<file path="config.mk">
export PLATFORM = asap7
export DESIGN_NAME = fc_feed_ctrl
export DESIGN_NICKNAME = d
export VERILOG_FILES = /design/src/rtl/fc_pkg.sv /design/src/rtl/fc_feed_ctrl.sv
export SDC_FILE = /design/constraint.sdc
export NUM_CORES = 1
export LEC_CHECK = 0
export ABC_AREA = 1
export ABC_CLOCK_PERIOD_IN_PS = 905
export BUFFER_PORTS_ARGS = -buffer_cell BUFx2_ASAP7_75t_R
export CAP_MARGIN = 20
export CORE_MARGIN = 1.2
export CORE_UTILIZATION = 45
export CORNER = TC
export DETAILED_ROUTE_END_ITERATION = 8
export HOLD_SLACK_MARGIN = 12.0
export PLACE_DENSITY = 0.65
export SLEW_MARGIN = 20
export SYNTH_ARGS = -nofsm -noshare
export SYNTH_HDL_FRONTEND = slang
export SYNTH_SLANG_ARGS = --single-unit
</file>
<file path="constraint.sdc">
# times in ps, capacitances in fF
create_clock -name clk -period 905 [get_ports clk]
set_input_delay 135.75 -clock clk [delete_from_list [all_inputs] [get_ports clk]]
set_output_delay 135.75 -clock clk [all_outputs]
set_load 1 [all_outputs]
</file>
<file path="src/rtl/fc_pkg.sv">
// fc_pkg: shared state type and default sizes for the FC feeder
package fc_pkg;
  typedef enum logic [1:0] {IDLE, FETCH, DRAIN, DONE} fc_feed_state_t;
  localparam int FC_DATA_W   = 16;
  localparam int FC_N_IN     = 25088;
  localparam int FC_ADDR_W   = 15;
  localparam int FC_PIPE_LAT = 8;
endpackage

</file>
<file path="src/rtl/fc_feed_ctrl.sv">
// fc_feed_ctrl: streams one feature vector from the buffer into the FC pipeline and waits for all returns
module fc_feed_ctrl
  import fc_pkg::*;
#(
  parameter int DATA_W = FC_DATA_W,
  parameter int N_IN   = FC_N_IN,
  parameter int ADDR_W = FC_ADDR_W
) (
  input  logic              clk,
  input  logic              rst,
  input  logic              start,
  input  logic              hold,
  output logic              rd_en,
  output logic [ADDR_W-1:0] rd_addr,
  input  logic [DATA_W-1:0] rd_data,
  output logic              valid_in_FC,
  output logic [DATA_W-1:0] fc_data,
  output logic              fc_last,
  input  logic              fc_valid_out,
  output logic              busy,
  output logic              done,
  output logic              err
);
  localparam logic [ADDR_W-1:0] LAST_ADDR = ADDR_W'(N_IN - 1);
  localparam logic [ADDR_W:0]   N_RET     = (ADDR_W + 1)'(N_IN);
  fc_feed_state_t    r_state;
  fc_feed_state_t    w_state_nxt;
  logic [ADDR_W-1:0] r_issue;
  logic [ADDR_W:0]   r_ret;
  logic [ADDR_W:0]   w_ret_nxt;
  logic              r_v1;
  logic              r_l1;
  logic              w_start_go;
  logic              w_last_issue;
  logic              w_count;
  assign w_start_go   = (r_state == IDLE) && start;
  assign rd_en        = (r_state == FETCH) && !hold;
  assign rd_addr      = r_issue;
  assign w_last_issue = rd_en && (r_issue == LAST_ADDR);
  assign w_count      = fc_valid_out && ((r_state == FETCH) || (r_state == DRAIN));
  // DRAIN ends on the cycle the final return arrives, so the look-ahead count is used
  assign w_ret_nxt    = r_ret + (ADDR_W + 1)'(w_count);
  assign w_state_nxt  = (r_state == IDLE)  ? (start ? FETCH : IDLE) :
                        (r_state == FETCH) ? (w_last_issue ? DRAIN : FETCH) :
                        (r_state == DRAIN) ? ((w_ret_nxt == N_RET) ? DONE : DRAIN) : IDLE;
  assign busy         = (r_state != IDLE);
  assign done         = (r_state == DONE);
  // control: state, issue address (cleared after the last read) and return count
  always_ff @(posedge clk) begin
    if (!rst) begin
      r_state <= IDLE;
      r_issue <= '0;
      r_ret   <= '0;
      err     <= 1'b0;
    end else begin
      r_state <= w_state_nxt;
      r_issue <= (w_start_go || w_last_issue) ? '0 : rd_en ? r_issue + ADDR_W'(1) : r_issue;
      r_ret   <= w_start_go ? '0 : w_ret_nxt;
      err     <= err || (fc_valid_out && ((r_state == IDLE) || (r_state == DONE)));
    end
  end
  // data path: strobe/last follow the RAM latency, data is registered off the RAM output
  always_ff @(posedge clk) begin
    if (!rst) begin
      r_v1        <= 1'b0;
      r_l1        <= 1'b0;
      valid_in_FC <= 1'b0;
      fc_last     <= 1'b0;
      fc_data     <= '0;
    end else begin
      r_v1        <= rd_en;
      r_l1        <= w_last_issue;
      valid_in_FC <= r_v1;
      fc_last     <= r_l1;
      fc_data     <= r_v1 ? rd_data : '0;
    end
  end
endmodule
</file>
# [Word-level counts from Yosys, hierarchy flattened]
# Index checks and enable logic that the tools add are counted.
# Widths: inputs -> output; s select.
[word_totals] ff_bits=54 in_bits=21 out_inout_bits=37 word_cells=38
[classes] n_reduce_logical=15 bitwise_logic=1 mux=6 addsub=2 eq_ne=5
[ops] cell="$add 16x1->16" n=1
[ops] cell="$eq 16x15->1 const B" n=1
[ops] cell="$add 15x1->15 const B" n=1
[ops] cell="$eq 15x15->1 const B" n=1
[ops] cell="$mux 2" n=4
[ops] cell="$logic_and 1x1->1" n=5
[ops] cell="$eq 2x2->1 const B" n=2
[ops] cell="$logic_or 1x1->1" n=4
[ops] cell="$reduce_or 2->1" n=2
[ops] cell="$eq 2x1->1 const B" n=1
[ops] cell="$logic_not 2->1" n=1
[ops] cell="$mux 1" n=2
[ops] cell="$reduce_and 2->1" n=1
[ops] cell="$reduce_bool 2->1" n=1
[ops] cell="$logic_not 1->1" n=1
[ops] cell="$not 1->1" n=1

# [Longest topological paths before layout]
# Gate-level depths: netlist of run 1.
[depth] word_depth=9 depth_mapped=13 ltp_nobuf=13

# [Worst setup path before layout of run 1]
# No wires, ideal clock.
[synth_path] kind="input to register" start="input port hold" end="register r_issue[11] (netlist: rd_addr[11])" setup_ps=20.2 path_stages=9 path_slack_ps=557.5 t_arrival_ps=327.3 n_path_buf=0 t_required_ps=884.8 cell_sequence="NOR2x2 -> INVx4 -> NOR2x2 -> AND4x2 -> NAND3x1 -> NOR2x1 -> NAND2x1 -> NAND2x1 -> AND3x2"
[synth_via] elab_chain_cells=5
[synth_lines] element="from (decl)" line_no="fc_feed_ctrl.sv:12" source="input logic hold,"
[synth_lines] element="$logic_not 1->1 *" line_no="fc_feed_ctrl.sv:37" source="assign rd_en = (r_state == FETCH) && !hold;"
[synth_lines] element="$logic_and 1x1->1 *" line_no="fc_feed_ctrl.sv:37"
[synth_lines] element="$logic_and 1x1->1" line_no="fc_feed_ctrl.sv:39" source="assign w_last_issue = rd_en && (r_issue == LAST_ADDR);"
[synth_lines] element="$logic_or 1x1->1" line_no="fc_feed_ctrl.sv:57" source="r_issue <= (w_start_go || w_last_issue) ? '0 : rd_en ? r_issue + ADDR_W'(1) : r_issue;"
[synth_lines] element="$reduce_or 2->1 (no line)"
[synth_lines] element="to (signal assigned)" line_no="fc_feed_ctrl.sv:57"
[synth_lines] element="to (decl)" line_no="fc_feed_ctrl.sv:28" source="logic [ADDR_W-1:0] r_issue;"
# Mark *: on every way between the ends. The rest lies on a longest branch, timed or not.
# A chain may end at the register's enable or synchronous reset.

# [Worst setup path in the final report of run 1]
[layout_path] start="register r_state[0]" end="output port rd_en"
[layout_via] elab_chain_cells=2
[layout_lines] element="from (decl)" line_no="fc_feed_ctrl.sv:26" source="fc_feed_state_t r_state;"
[layout_lines] element="from (signal assigned)" line_no="fc_feed_ctrl.sv:56" source="r_state <= w_state_nxt;"
[layout_lines] element="$eq 2x1->1" line_no="fc_feed_ctrl.sv:37"
[layout_lines] element="$logic_and 1x1->1" line_no="fc_feed_ctrl.sv:37"
[layout_lines] element="to (decl)" line_no="fc_feed_ctrl.sv:13" source="output logic rd_en,"
# No other way between the ends.

==> out/summary.log, run 1 <==
[power_and_ir_drop] maximum resistive drop on vdd 1341 µV
[setup_path] nature of the critical path endpoint primary output
[routing] DR DRC count 0
[placement] Final GP Congestion 0.5355
[cts] insertion delay to the later sink of the worst-skew pair 61 ps
[routing] first-pass detailed-route iteration total 2
[sta] hold violation total from the final report 0
[layout] share of final-layout standard cells stronger than drive strength 1 0.2989
[layout] most used cells in the layout excluding fill and tap cells BUFx2_ASAP7_75t_R (62), INVx1_ASAP7_75t_R (57), DFFHQNx1_ASAP7_75t_R (54), NOR2x1_ASAP7_75t_R (35), NAND2x1_ASAP7_75t_R (35)
[floorplan] area of the die 134.1 µm²
[floorplan] io pins 58
[routing] DR iter-0 viols 39
[yosys] Synthesis Warnings 1
[sta] final setup skew 6.456 ps
[global_routing] global-route wire length before repair 980 µm
[setup_path] Worst Path Class, Setup flop to primary output
[routing] vias after detailed routing 2335
[setup_path] required time worst endpoint 769 ps
[cts] root buffer selected by CTS BUFx2_ASAP7_75t_R
[layout] antenna cells 0
[cts] post-cts hold buffer count 0
[floorplan] area inside the core boundary 81.31 µm²
[sta] fmax 2678 MHz
[floorplan] height of the die 11.58 µm
[layout] Area growth, synth to finish 17.29%
[setup_path] Crit path arrival time 238 ps
[status] status finished, final reports clean
[placement] instance area at placement 43.46 µm²
[layout] final std cells w/o fill 424
[layout] final cell area excluding filler cells 44.50 µm²
[power_and_ir_drop] cell leakage power 38.64 nW
[sta] post-route setup slack 531.6 ps
[cts] clock sink count 54
[cts] TritonCTS clock tree built
[cts] number of gates given a new drive strength after cts 0
[global_routing] final global-route overflow total 0
[sta] setup TNS 0 ps
[sta] count of final max-slew check failures 0
[setup_path] kind of cell adding the most delay to the critical path flip-flops
[setup_path] critical-path cell with the highest stage delay DFFHQNx1_ASAP7_75t_R
[power_and_ir_drop] Pwr per Cell Area 2853 nW/µm²
[sta] time the worst path needs with I/O delays and setup 373.4 ps
[floorplan] placement row count 33
[cts] clock buffer count from CTS 5
[yosys] mapped cell area 37.94 µm²
[yosys] mean cell area of the mapped netlist 0.1273 µm²
[cts] Max Buffers Root-to-Sink 2
[cts] CTS HTree Levels 2
[worst_hold_path] class of the tightest hold or removal check flop to flop
[layout] final core utilization 0.5472
[routing] drt wl/cell 1.446 µm
[cts] clock transition at the registers of the reported paths 52 ps
[placement] Port Buffers 57
[yosys] Net Count, Synth 319
[layout] Layout Nets 378
[placement] detailed placement HPWL 494.1 µm
[routing] total wire length 613 µm
[setup_path] CP bufs+invs 2
[floorplan] Die Span X 11.58 µm
[placement] placed cell count 416
[setup_path] critical path, cell by cell INVx3, NAND2x2, NOR2x2, BUFx2
[yosys] synthesized instance count 298
[global_routing] number of global-route vias before repair 2192
[sta] Final period util 0.4126
[yosys] share of synthesized area occupied by flip-flops and latches 0.4151
[global_routing] global router's overall resource usage 0.05600
[sta] number of setup violations in the final report 0
[cts] number of setup buffers added after CTS 0
[setup_path] worst-path fanout max 7
[flow_run] number of max-cap violations 0
[layout] most common cell after layout, fill and taps aside BUFx2_ASAP7_75t_R
[setup_path] element type at the critical path start flop
[sta] transition at the pin with the smallest max-transition slack 104.6 ps
[routing] antenna violation net count after detailed routing 0
[setup_path] crit-path max cell delay 82 ps
[yosys] Netlist cell types 28
[global_routing] maximum number of pins on one net before global-route repair 23
[sta] RSZ-0062 raised after global routing no
[layout] Filler cells 484
[sta] worst-case headroom to the max-slew limit 0.6730
[floorplan] starting density of the core 0.4666
[yosys] flops & latches, synth 54
[placement] worst slack after detailed placement 520.9 ps
[routing] average vias per placed instance 5.507
[power by group]
part	internal [mW]	total (mW)	leakage [nW]	switching (mW)
Sequential	0.0713	0.0722	11.8	0.000874
Clock	0.0194	0.0433	1.35	0.0239
Combinational	0.00441	0.0114	25.4	0.00697
[logic make-up after synthesis]
kind of cell           Yosys count  synth area share
XOR/XNOR                        14           0.05919
flip-flops                      54            0.4151
AO/OA/AOI/OAI                   19           0.05650
buffers and inverters           66           0.08762
AND/OR/NAND/NOR                145            0.3816
[worst register-to-register path, delay by kind of cell, from the launching register on]
| family | cells | stage delay (ps) |
|---|---|---|
| compound gates | 1 | 12 |
| flops | 1 | 85 |
| simple gates | 9 | 174 |
| buf+inv | 1 | 19 |
| xor+xnor | 1 | 46 |
[final timing paths]
kind | slack (ps) | from | depth (start not counted) | endpoint
hold / removal | 42 | r_l1$_SDFF_PN0_ | 1 | fc_last$_SDFF_PN0_
setup / recovery | 532 | r_state[0]$_SDFF_PN0_ | 4 | rd_en
setup reg to reg | 555 | r_state[1]$_SDFF_PP0_ | 12 | r_state[0]$_SDFF_PN0_
hold reg to reg | 42 | r_l1$_SDFF_PN0_ | 1 | fc_last$_SDFF_PN0_
[final cells by class]
| cell class | count | area, µm² | share of cell area |
|---|---|---|---|
| multi-input cells | 178 | 18.87 | 0.4240 |
| well taps | 66 | 1.925 | 0.04325 |
| clock buffers | 7 | 0.9185 | 0.02064 |
| inverters | 61 | 2.770 | 0.06225 |
| flip-flops and latches | 54 | 15.75 | 0.3539 |
| clock inverters | 1 | 0.1166 | 0.002621 |
| repair buffers | 57 | 4.155 | 0.09338 |
[Yosys cell counts (all sizes together)]
cell type	n	area, µm²
BUF	5	0.5540
OR3	3	0.2624
OA21	1	0.1021
AND4	1	0.1166
AOI21	6	0.6998
AO21	4	0.3499
OR5	1	0.1166
NOR3	6	0.9623
XNOR2	1	0.1604
INV	61	2.770
AND2	15	1.371
NAND2	36	3.208
NOR2	39	3.645
NAND3	11	1.895
OAI21	7	0.8165
AOI211	1	0.1750
XOR2	13	2.085
AND3	33	2.901
DFFHQN	54	15.75
[sequential cells by signal (all words and copies together) (netlist names)]
signal       cells
r_l1             1
fc_data         16
r_v1             1
rd_addr         15
err              1
r_state          2
r_ret           16
fc_last          1
valid_in_FC      1
[stage by stage]
step,hold WS (ps),power [mW]
5_1_grt,44.02,0.1300
2_1_floorplan,48.68,0.08434
6_report,42.33,0.1269
3_5_place_dp,49.17,0.08706
4_1_cts,43.14,0.1277
3_3_place_gp,48.98,0.08699
[layer usage]
metal,wire [µm],up-vias,track usage,share of wire
M1,-,1022,-,-
M2,281,1199,0.1354,0.46
M3,255,89,0.09737,0.42
M4,51,25,0.02249,0.083
M5,25,0,0.02106,0.041
M6,0,0,0,0
M7,0,-,0,0
Note: power is estimated with default switching activity, not from simulation.
==> inputs of run 2 (changes only) <==
- ABC_CLOCK_PERIOD_IN_PS: 905 -> 385
- clock period: 905 -> 385 ps (I/O delays scaled with it)
==> run 2 against run 1 <==
- clock skew increased by 0.84 ps
- setup slack lost 490 ps
- cell area is 2.8% higher
- sequential power up 140%
- clock-buffer cell count unchanged
- clock power increased by 140%
- non-clock buffer count increased by 16
- first-iteration DRC count up 33%
- total power up 140%
- global-route usage grew 0.31 points
- critical endpoint is now r_state[0]$_SDFF_PN0_
- largest power group unchanged
- highest routed layer unchanged
==> out/summary.log, run 2 (synthesis gave the netlist of run 1 again) <==
[cts] number of gates given a new drive strength after cts 0 [unchanged]
[sta] fmax 2919 MHz
[cts] post-cts hold buffer count 16 [was 0]
[layout] most used cells in the layout excluding fill and tap cells BUFx2_ASAP7_75t_R (78), INVx1_ASAP7_75t_R (57), DFFHQNx1_ASAP7_75t_R (54), NOR2x1_ASAP7_75t_R (35), NAND2x1_ASAP7_75t_R (35) [was BUFx2_ASAP7_75t_R (62), INVx1_ASAP7_75t_R (57), DFFHQNx1_ASAP7_75t_R (54), NOR2x1_ASAP7_75t_R (35), NAND2x1_ASAP7_75t_R (35)]
[routing] DR iter-0 viols 52 [was 39]
[setup_path] Worst Path Class, Setup flop to flop [was flop to primary output]
[sta] transition at the pin with the smallest max-transition slack 105.1 ps [was 104.6 ps]
[sta] worst-case headroom to the max-slew limit 0.6717 [was 0.6730]
[routing] antenna violation net count after detailed routing 0 [unchanged]
[floorplan] placement row count 33 [unchanged]
[placement] detailed placement HPWL 490.3 µm [was 494.1 µm]
[power_and_ir_drop] cell leakage power 39.87 nW [was 38.64 nW]
[layout] most common cell after layout, fill and taps aside BUFx2_ASAP7_75t_R [unchanged]
[cts] Max Buffers Root-to-Sink 2 [unchanged]
[sta] final setup skew 7.297 ps [was 6.456 ps]
[floorplan] area inside the core boundary 81.31 µm² [unchanged]
[global_routing] number of global-route vias before repair 2289 [was 2192]
[layout] Area growth, synth to finish 20.56% [was 17.29%]
[setup_path] required time worst endpoint 436 ps [was 769 ps]
[routing] first-pass detailed-route iteration total 3 [was 2]
[setup_path] nature of the critical path endpoint flop [was primary output]
[setup_path] FF-to-FF Start r_state[1]$_SDFF_PP0_ [unchanged]
[layout] Layout Nets 394 [was 378]
[cts] root buffer selected by CTS BUFx2_ASAP7_75t_R [unchanged]
[flow_run] number of max-cap violations 0 [unchanged]
[floorplan] Die Span X 11.58 µm [unchanged]
[setup_path] Crit path arrival time 394 ps [was 238 ps]
[routing] vias after detailed routing 2393 [was 2335]
[global_routing] global router's overall resource usage 0.05913 [was 0.05600]
[sta] Final period util 0.8900
[placement] Port Buffers 57 [unchanged]
[placement] Final GP Congestion 0.5216 [was 0.5355]
[floorplan] height of the die 11.58 µm [unchanged]
[routing] M3 wire len 257 µm [was 255 µm]
[cts] CTS HTree Levels 2 [unchanged]
[status] status finished, final reports clean [unchanged]
[setup_path] worst-path fanout max 6 [was 7]
[worst_hold_path] class of the tightest hold or removal check input port to flop [was flop to flop]
[floorplan] starting density of the core 0.4666 [unchanged]
[global_routing] maximum number of pins on one net before global-route repair 23 [unchanged]
[routing] total wire length 625 µm [was 613 µm]
[layout] Filler cells 426 [was 484]
[sta] setup TNS 0 ps [unchanged]
[setup_path] destination of the worst register-to-register timing path r_state[0]$_SDFF_PN0_ [unchanged]
[layout] share of final-layout standard cells stronger than drive strength 1 0.3289 [was 0.2989]
[setup_path] end of the critical path r_state[0]$_SDFF_PN0_ [was rd_en]
[sta] hold violation total from the final report 0 [unchanged]
[routing] M4 wire length 38 µm [was 51 µm]
[cts] clock transition at the registers of the reported paths 53 ps [was 52 ps]
[cts] clock buffer count from CTS 5 [unchanged]
[routing] DR DRC count 0 [unchanged]
[floorplan] area of the die 134.1 µm² [unchanged]
[layout] antenna cells 0 [unchanged]
[global_routing] GRT Max-Usage Layer M2 [unchanged]
[global_routing] global-route wire length before repair 1050 µm [was 980 µm]
[cts] number of setup buffers added after CTS 0 [unchanged]
[global_routing] final global-route overflow total 0 [unchanged]
[global_routing] M2 usage in global routing 0.1509 [was 0.1354]
[sta] hold slack 20.05 ps [was 42.33 ps]
[routing] Routed M2 length 302 µm [was 281 µm]
[cts] clock sink count 54 [unchanged]
[setup_path] launch point of the worst path r_state[1]$_SDFF_PP0_ [was r_state[0]$_SDFF_PN0_]
[sta] RSZ-0062 raised after global routing no [unchanged]
[cts] TritonCTS clock tree built [unchanged]
[power_and_ir_drop] Pwr per Cell Area 6671 nW/µm² [was 2853 nW/µm²]
[layout] register cell area after layout 15.75 µm² [unchanged]
[power_and_ir_drop] maximum resistive drop on vdd 2120 µV [was 1341 µV]
[floorplan] io pins 58 [unchanged]
[routing] drt wl/cell 1.420 µm [was 1.446 µm]
[global_routing] M3 Track Usage GR 0.1003 [was 0.09737]
[global_routing] global-route M4 utilization 0.01893 [was 0.02249]
[worst_hold_path] cell depth of the worst min-delay path 3 [was 1]
[setup_path] element type at the critical path start flop [unchanged]
[sta] count of final max-slew check failures 0 [unchanged]
[layout] multi-input combinational cell area 18.87 µm² [unchanged]
[cts] insertion delay to the later sink of the worst-skew pair 61 ps [about the same]
[worst_hold_path] worst min-delay path startpoint rd_data[12] [was r_l1$_SDFF_PN0_]
[routing] average vias per placed instance 5.439 [was 5.507]
[setup_path] Register-to-Register Setup Slack 42 ps [was 555 ps]
[setup_path] cell depth of the worst flop-to-flop path 12 [unchanged]
[sta] time the worst path needs with I/O delays and setup 342.6 ps
[sta] number of setup violations in the final report 0 [unchanged]
## run 2: final cells by class
cell class	count	area share
clock buffer	7	0.02200
clock inverter	1	0.002231
inverter	61	0.06057
multi-input combinational	178	0.4125
sequential	54	0.3443
tap	66	0.04208
timing repair buffer	73	0.1164
## run 2: per-layer routing
layer / part of all wire / vias up
M1: - / 1054
M2: 0.48 / 1218
M3: 0.41 / 92
M4: 0.061 / 29
M5: 0.042 / 0
M6: 0 / 0
M7: 0 / -
## run 2: worst min path at each step
stage                                   endpoint  slack, ps
after floorplan               fc_last$_SDFF_PN0_         49
after global placement        fc_last$_SDFF_PN0_         49
after detailed placement      fc_last$_SDFF_PN0_         49
after CTS                 fc_data[12]$_SDFF_PN0_         20
after global routing       fc_data[9]$_SDFF_PN0_         15
final                     fc_data[12]$_SDFF_PN0_         20
## run 2: through the flow
| step | setup slack [ps] | util | std cells | instance area, µm² | power (mW) |
|---|---|---|---|---|---|
| after CTS | 40.68 | 0.5625 | 440 | 45.74 | 0.3083 |
| after detailed placement | 44.44 | 0.5345 | 416 | 43.46 | 0.2047 |
| final | 42.37 | 0.5625 | 440 | 45.74 | 0.3051 |
| after floorplan | 62.20 | - | 298 | 37.94 | 0.1982 |
| after global routing | 25.89 | 0.5625 | 440 | 45.74 | 0.3141 |
| after global placement | 50.52 | 0.5345 | 416 | 43.46 | 0.2047 |
## run 2: report_power, final
| group | internal (mW) | leakage [nW] | switching (mW) | total, mW |
|---|---|---|---|---|
| Sequential | 0.168 | 11.8 | 0.00205 | 0.170 |
| Combinational | 0.0124 | 26.5 | 0.0171 | 0.0295 |
| Clock | 0.0517 | 1.49 | 0.0541 | 0.106 |
| Total | 0.232 | 39.9 | 0.0733 | 0.305 |
## run 2: critical path: stages, from the launching register on
cell and delay [ps]:
DFFHQNx1_ASAP7_75t_R 85, INVx2_ASAP7_75t_R 18, NAND2x1_ASAP7_75t_R 22, NAND2x1_ASAP7_75t_R 25, NAND3x2_ASAP7_75t_R 32, NOR2x1_ASAP7_75t_R 36
XOR2x2_ASAP7_75t_R 45, NAND2x1_ASAP7_75t_R 11, NOR2x1_ASAP7_75t_R 13, NAND2x1_ASAP7_75t_R 10, NOR2x1_ASAP7_75t_R 12, NAND2x1_ASAP7_75t_R 11
OAI21x1_ASAP7_75t_R 12
==> inputs of run 3 (changes only) <==
- ABC_AREA: 1 -> 0
- PLACE_DENSITY: 0.65 -> 0.66
==> run 3 against run 2 <==
- final cell count is 10% lower
- cell area is 10% lower
- via count is 5.0% lower
- hold slack better by 2.5 ps
- register-to-register slack worse by 15 ps
- sequential share of layout area is 4.0 points higher
- critical endpoint unchanged
- highest routed layer unchanged
==> out/summary.log, run 3 <==
[status] status finished, final reports clean [unchanged]
[yosys] proportion of register bits with asynchronous set or reset after synthesis 0 [unchanged]
[layout] antenna cells 0 [unchanged]
[yosys] cell taking the most area after synthesis DFFHQNx1_ASAP7_75t_R [unchanged]
[routing] Routed M2 length 255 µm [was 302 µm]
[layout] final std cells w/o fill 394 [was 440]
[power_and_ir_drop] maximum resistive drop on vdd 3100 µV [was 2120 µV]
[power_and_ir_drop] relative contribution of sequential cells to total power 0.589 [was 0.556]
[floorplan] starting density of the core 0.4672 [was 0.4666]
[routing] DR DRC count 0 [unchanged]
[flow_run] number of max-cap violations 0 [unchanged]
[yosys] Net Count, Synth 279 [was 319]
[worst_hold_path] class of the tightest hold or removal check input port to flop [unchanged]
[yosys] commonest cells in the synthesized netlist DFFHQNx1_ASAP7_75t_R (54), INVx1_ASAP7_75t_R (45), AND3x1_ASAP7_75t_R (39) [was INVx1_ASAP7_75t_R (57), DFFHQNx1_ASAP7_75t_R (54), NAND2x1_ASAP7_75t_R (35), NOR2x1_ASAP7_75t_R (35), AND3x1_ASAP7_75t_R (32)]
[layout] Layout Nets 352 [was 394]
[cts] Max Buffers Root-to-Sink 2 [unchanged]
[layout] share of final-layout standard cells stronger than drive strength 1 0.3946 [was 0.3289]
[sta] final setup skew 6.889 ps [was 7.297 ps]
[placement] worst slack after detailed placement 33.51 ps [was 44.44 ps]
[yosys] mean cell area of the mapped netlist 0.1301 µm² [was 0.1273 µm²]
[cts] clock transition at the registers of the reported paths 49 ps [was 53 ps]
[sta] setup TNS 0 ps [unchanged]
[cts] insertion delay to the later sink of the worst-skew pair 60 ps [was 61 ps]
[setup_path] worst-path fanout max 10 [was 6]
[yosys] fraction of post-synthesis cell area in the top cell type by area 0.4690 [was 0.4151]
[routing] vias after detailed routing 2274 [was 2393]
[cts] root buffer selected by CTS BUFx2_ASAP7_75t_R [unchanged]
[setup_path] Worst Path Class, Setup flop to flop [unchanged]
[cts] clock sink count 54 [unchanged]
[global_routing] global-route wire length before repair 959 µm [was 1050 µm]
[power_and_ir_drop] cell leakage power 39.08 nW [was 39.87 nW]
[routing] total wire length 577 µm [was 625 µm]
[yosys] share of synthesized area occupied by flip-flops and latches 0.4690 [was 0.4151]
[global_routing] final global-route overflow total 0 [unchanged]
[sta] transition at the pin with the smallest max-transition slack 110.7 ps [was 105.1 ps]
[cts] number of setup buffers added after CTS 0 [unchanged]
[routing] first-pass detailed-route iteration total 3 [unchanged]
[yosys] mapped cell area 33.58 µm² [was 37.94 µm²]
[routing] antenna violation net count after detailed routing 0 [unchanged]
[yosys] top cells by area, synth DFFHQNx1_ASAP7_75t_R (47%), AND3x1_ASAP7_75t_R (10%), INVx1_ASAP7_75t_R (5.9%) [was DFFHQNx1_ASAP7_75t_R (42%), NAND2x1_ASAP7_75t_R (8.1%), NOR2x1_ASAP7_75t_R (8.1%)]
[sta] RSZ-0062 raised after global routing no [unchanged]
[cts] clock buffer count from CTS 5 [unchanged]
[cts] CTS HTree Levels 2 [unchanged]
[global_routing] maximum number of pins on one net before global-route repair 26 [was 23]
[layout] Area growth, synth to finish 22.19% [was 20.56%]
[placement] Final GP Congestion 0.5301 [was 0.5216]
[sta] fmax 2797 MHz [was 2919 MHz]
[sta] count of final max-slew check failures 0 [unchanged]
[sta] hold violation total from the final report 0 [unchanged]
[floorplan] placement row count 31 [was 33]
[routing] DR iter-0 viols 69 [was 52]
[sta] post-route setup slack 27.51 ps [was 42.37 ps]
[power_and_ir_drop] Comb power frac 0.080 [was 0.097]
[layout] final cell area excluding filler cells 41.03 µm² [was 45.74 µm²]
[floorplan] Die Span X 11.04 µm [was 11.58 µm]
[placement] detailed placement HPWL 430.8 µm [was 490.3 µm]
[floorplan] height of the die 11.04 µm [was 11.58 µm]
[sta] worst-case headroom to the max-slew limit 0.6541 [was 0.6717]
[power_and_ir_drop] clock network power share 0.331 [was 0.347]
[global_routing] global router's overall resource usage 0.05943 [was 0.05913]
[layout] most common cell after layout, fill and taps aside BUFx2_ASAP7_75t_R [unchanged]
[placement] instance area at placement 38.91 µm² [was 43.46 µm²]
[placement] Port Buffers 57 [unchanged]
[routing] drt wl/cell 1.464 µm [was 1.420 µm]
[floorplan] area of the die 121.8 µm² [was 134.1 µm²]
[power_and_ir_drop] Pwr per Cell Area 6996 nW/µm² [was 6671 nW/µm²]
[yosys] Synthesis Warnings 1 [unchanged]
[placement] placed cell count 370 [was 416]
[routing] M4 wire length 47 µm [was 38 µm]
[setup_path] Crit path arrival time 402 ps [was 394 ps]
[cts] TritonCTS clock tree built [unchanged]
[yosys] flops & latches, synth 54 [unchanged]
[sta] time the worst path needs with I/O delays and setup 357.5 ps [was 342.6 ps]
[layout] most used cells in the layout excluding fill and tap cells BUFx2_ASAP7_75t_R (79), DFFHQNx1_ASAP7_75t_R (54), INVx1_ASAP7_75t_R (45), AND3x1_ASAP7_75t_R (39), AND2x2_ASAP7_75t_R (18) [was BUFx2_ASAP7_75t_R (78), INVx1_ASAP7_75t_R (57), DFFHQNx1_ASAP7_75t_R (54), NOR2x1_ASAP7_75t_R (35), NAND2x1_ASAP7_75t_R (35)]
[power_and_ir_drop] Internal 221.9 µW [was 231.8 µW]
[power_and_ir_drop] switching component of the power 65.09 µW [was 73.29 µW]
[floorplan] area inside the core boundary 71.86 µm² [was 81.31 µm²]
[yosys] synthesized instance count 258 [was 298]
[global_routing] number of global-route vias before repair 2210 [was 2289]
[setup_path] element type at the critical path start flop [unchanged]
[sta] number of setup violations in the final report 0 [unchanged]
[sta] Final period util 0.9285 [was 0.8900]
[cts] number of gates given a new drive strength after cts 0 [unchanged]
[yosys] Top FF cell, synth DFFHQNx1_ASAP7_75t_R [unchanged]
[setup_path] required time worst endpoint 430 ps [was 436 ps]
[power_and_ir_drop] switch share 0.2268 [was 0.2402]
[setup_path] nature of the critical path endpoint flop [unchanged]
[floorplan] io pins 58 [unchanged]
[routing] M3 wire len 251 µm [was 257 µm]
[routing] average vias per placed instance 5.772 [was 5.439]
[yosys] cell with the most instances after synthesis DFFHQNx1_ASAP7_75t_R [was INVx1_ASAP7_75t_R]
[yosys] Netlist cell types 22 [was 28]
-- run 3: cell count changes after synthesis, moves of 7 or more --
cell                 before  now
XOR2x2_ASAP7_75t_R       13    6
INVx1_ASAP7_75t_R        57   45
NAND2x1_ASAP7_75t_R      35   12
OR3x1_ASAP7_75t_R         3   16
OR2x2_ASAP7_75t_R         0    9
AND3x1_ASAP7_75t_R       32   39
NAND3x1_ASAP7_75t_R      10    0
OR4x1_ASAP7_75t_R         0    9
NOR2x1_ASAP7_75t_R       35    4
-- run 3: cell families (layout without fill, tap and decap cells) --
group / after synthesis / after routing / share of synthesized area
and+or+nand+nor: 116 / 116 / 0.3148
DFF: 54 / 54 / 0.4690
buffers and inverters: 54 / 128 / 0.08250
AOI/OAI and AO/OA: 19 / 19 / 0.06122
xor gates and xnor gates: 15 / 15 / 0.07251
-- run 3: what timing repair did --
action                                  in CTS  in global routing
endpoints found under the hold margin       16                  0
endpoints found under the setup margin       0                  0
hold buffers                                16                  0
-- run 3: power groups by stage --
stage,Combinational [mW],Clock (mW),Sequential (mW)
floorplan,0.0143,0,0.177
CTS,0.0234,0.0967,0.169
global route,0.0245,0.100,0.169
detailed placement,0.0205,0,0.177
finish,0.0231,0.0950,0.169
global placement,0.0205,0,0.177
-- run 3: path summary, 6_finish.rpt --
kind / from / end / slack (ps) / depth (start not counted)
max: r_state[1]$_SDFF_PP0_ / r_state[0]$_SDFF_PN0_ / 28 / 6
min: rd_data[1] / fc_data[1]$_SDFF_PN0_ / 23 / 3
max reg2reg: r_state[1]$_SDFF_PP0_ / r_state[0]$_SDFF_PN0_ / 28 / 6
min reg2reg: r_l1$_SDFF_PN0_ / fc_last$_SDFF_PN0_ / 59 / 2
-- run 3: worst max-delay path, stage by stage, from the launching register on --
cell                  delay, ps
DFFHQNx1_ASAP7_75t_R         80
XNOR2x1_ASAP7_75t_R          36
OR5x1_ASAP7_75t_R            79
OR5x1_ASAP7_75t_R            56
XOR2x2_ASAP7_75t_R           30
OR5x1_ASAP7_75t_R            49
OAI21x1_ASAP7_75t_R          14
-- run 3: per-layer routing --
layer,global-route usage,part of all wire
M5,0.02335,0.038
M7,0,0
M2,0.1387,0.44
M6,0,0
M3,0.1078,0.44
M4,0.02157,0.081
-- run 3: metrics by stage --
stage	utilization	power, mW	hold WS, ps
6_report	0.5709	0.2870	22.59
5_1_grt	0.5709	0.2941	18.28
2_1_floorplan	-	0.1908	60.31
3_5_place_dp	0.5415	0.1974	60.80
3_3_place_gp	0.5415	0.1973	61.10
4_1_cts	0.5709	0.2891	21.21
-- run 3: area by class of cell --
type | instances | area [µm²]
fill | 405 | 30.84
timing repair buffer | 75 | 5.497
sequential | 54 | 15.75
clock buffer | 7 | 0.8748
inverter | 45 | 1.968
multi-input combinational | 150 | 15.06
clock inverter | 1 | 0.07290
tap | 62 | 1.808
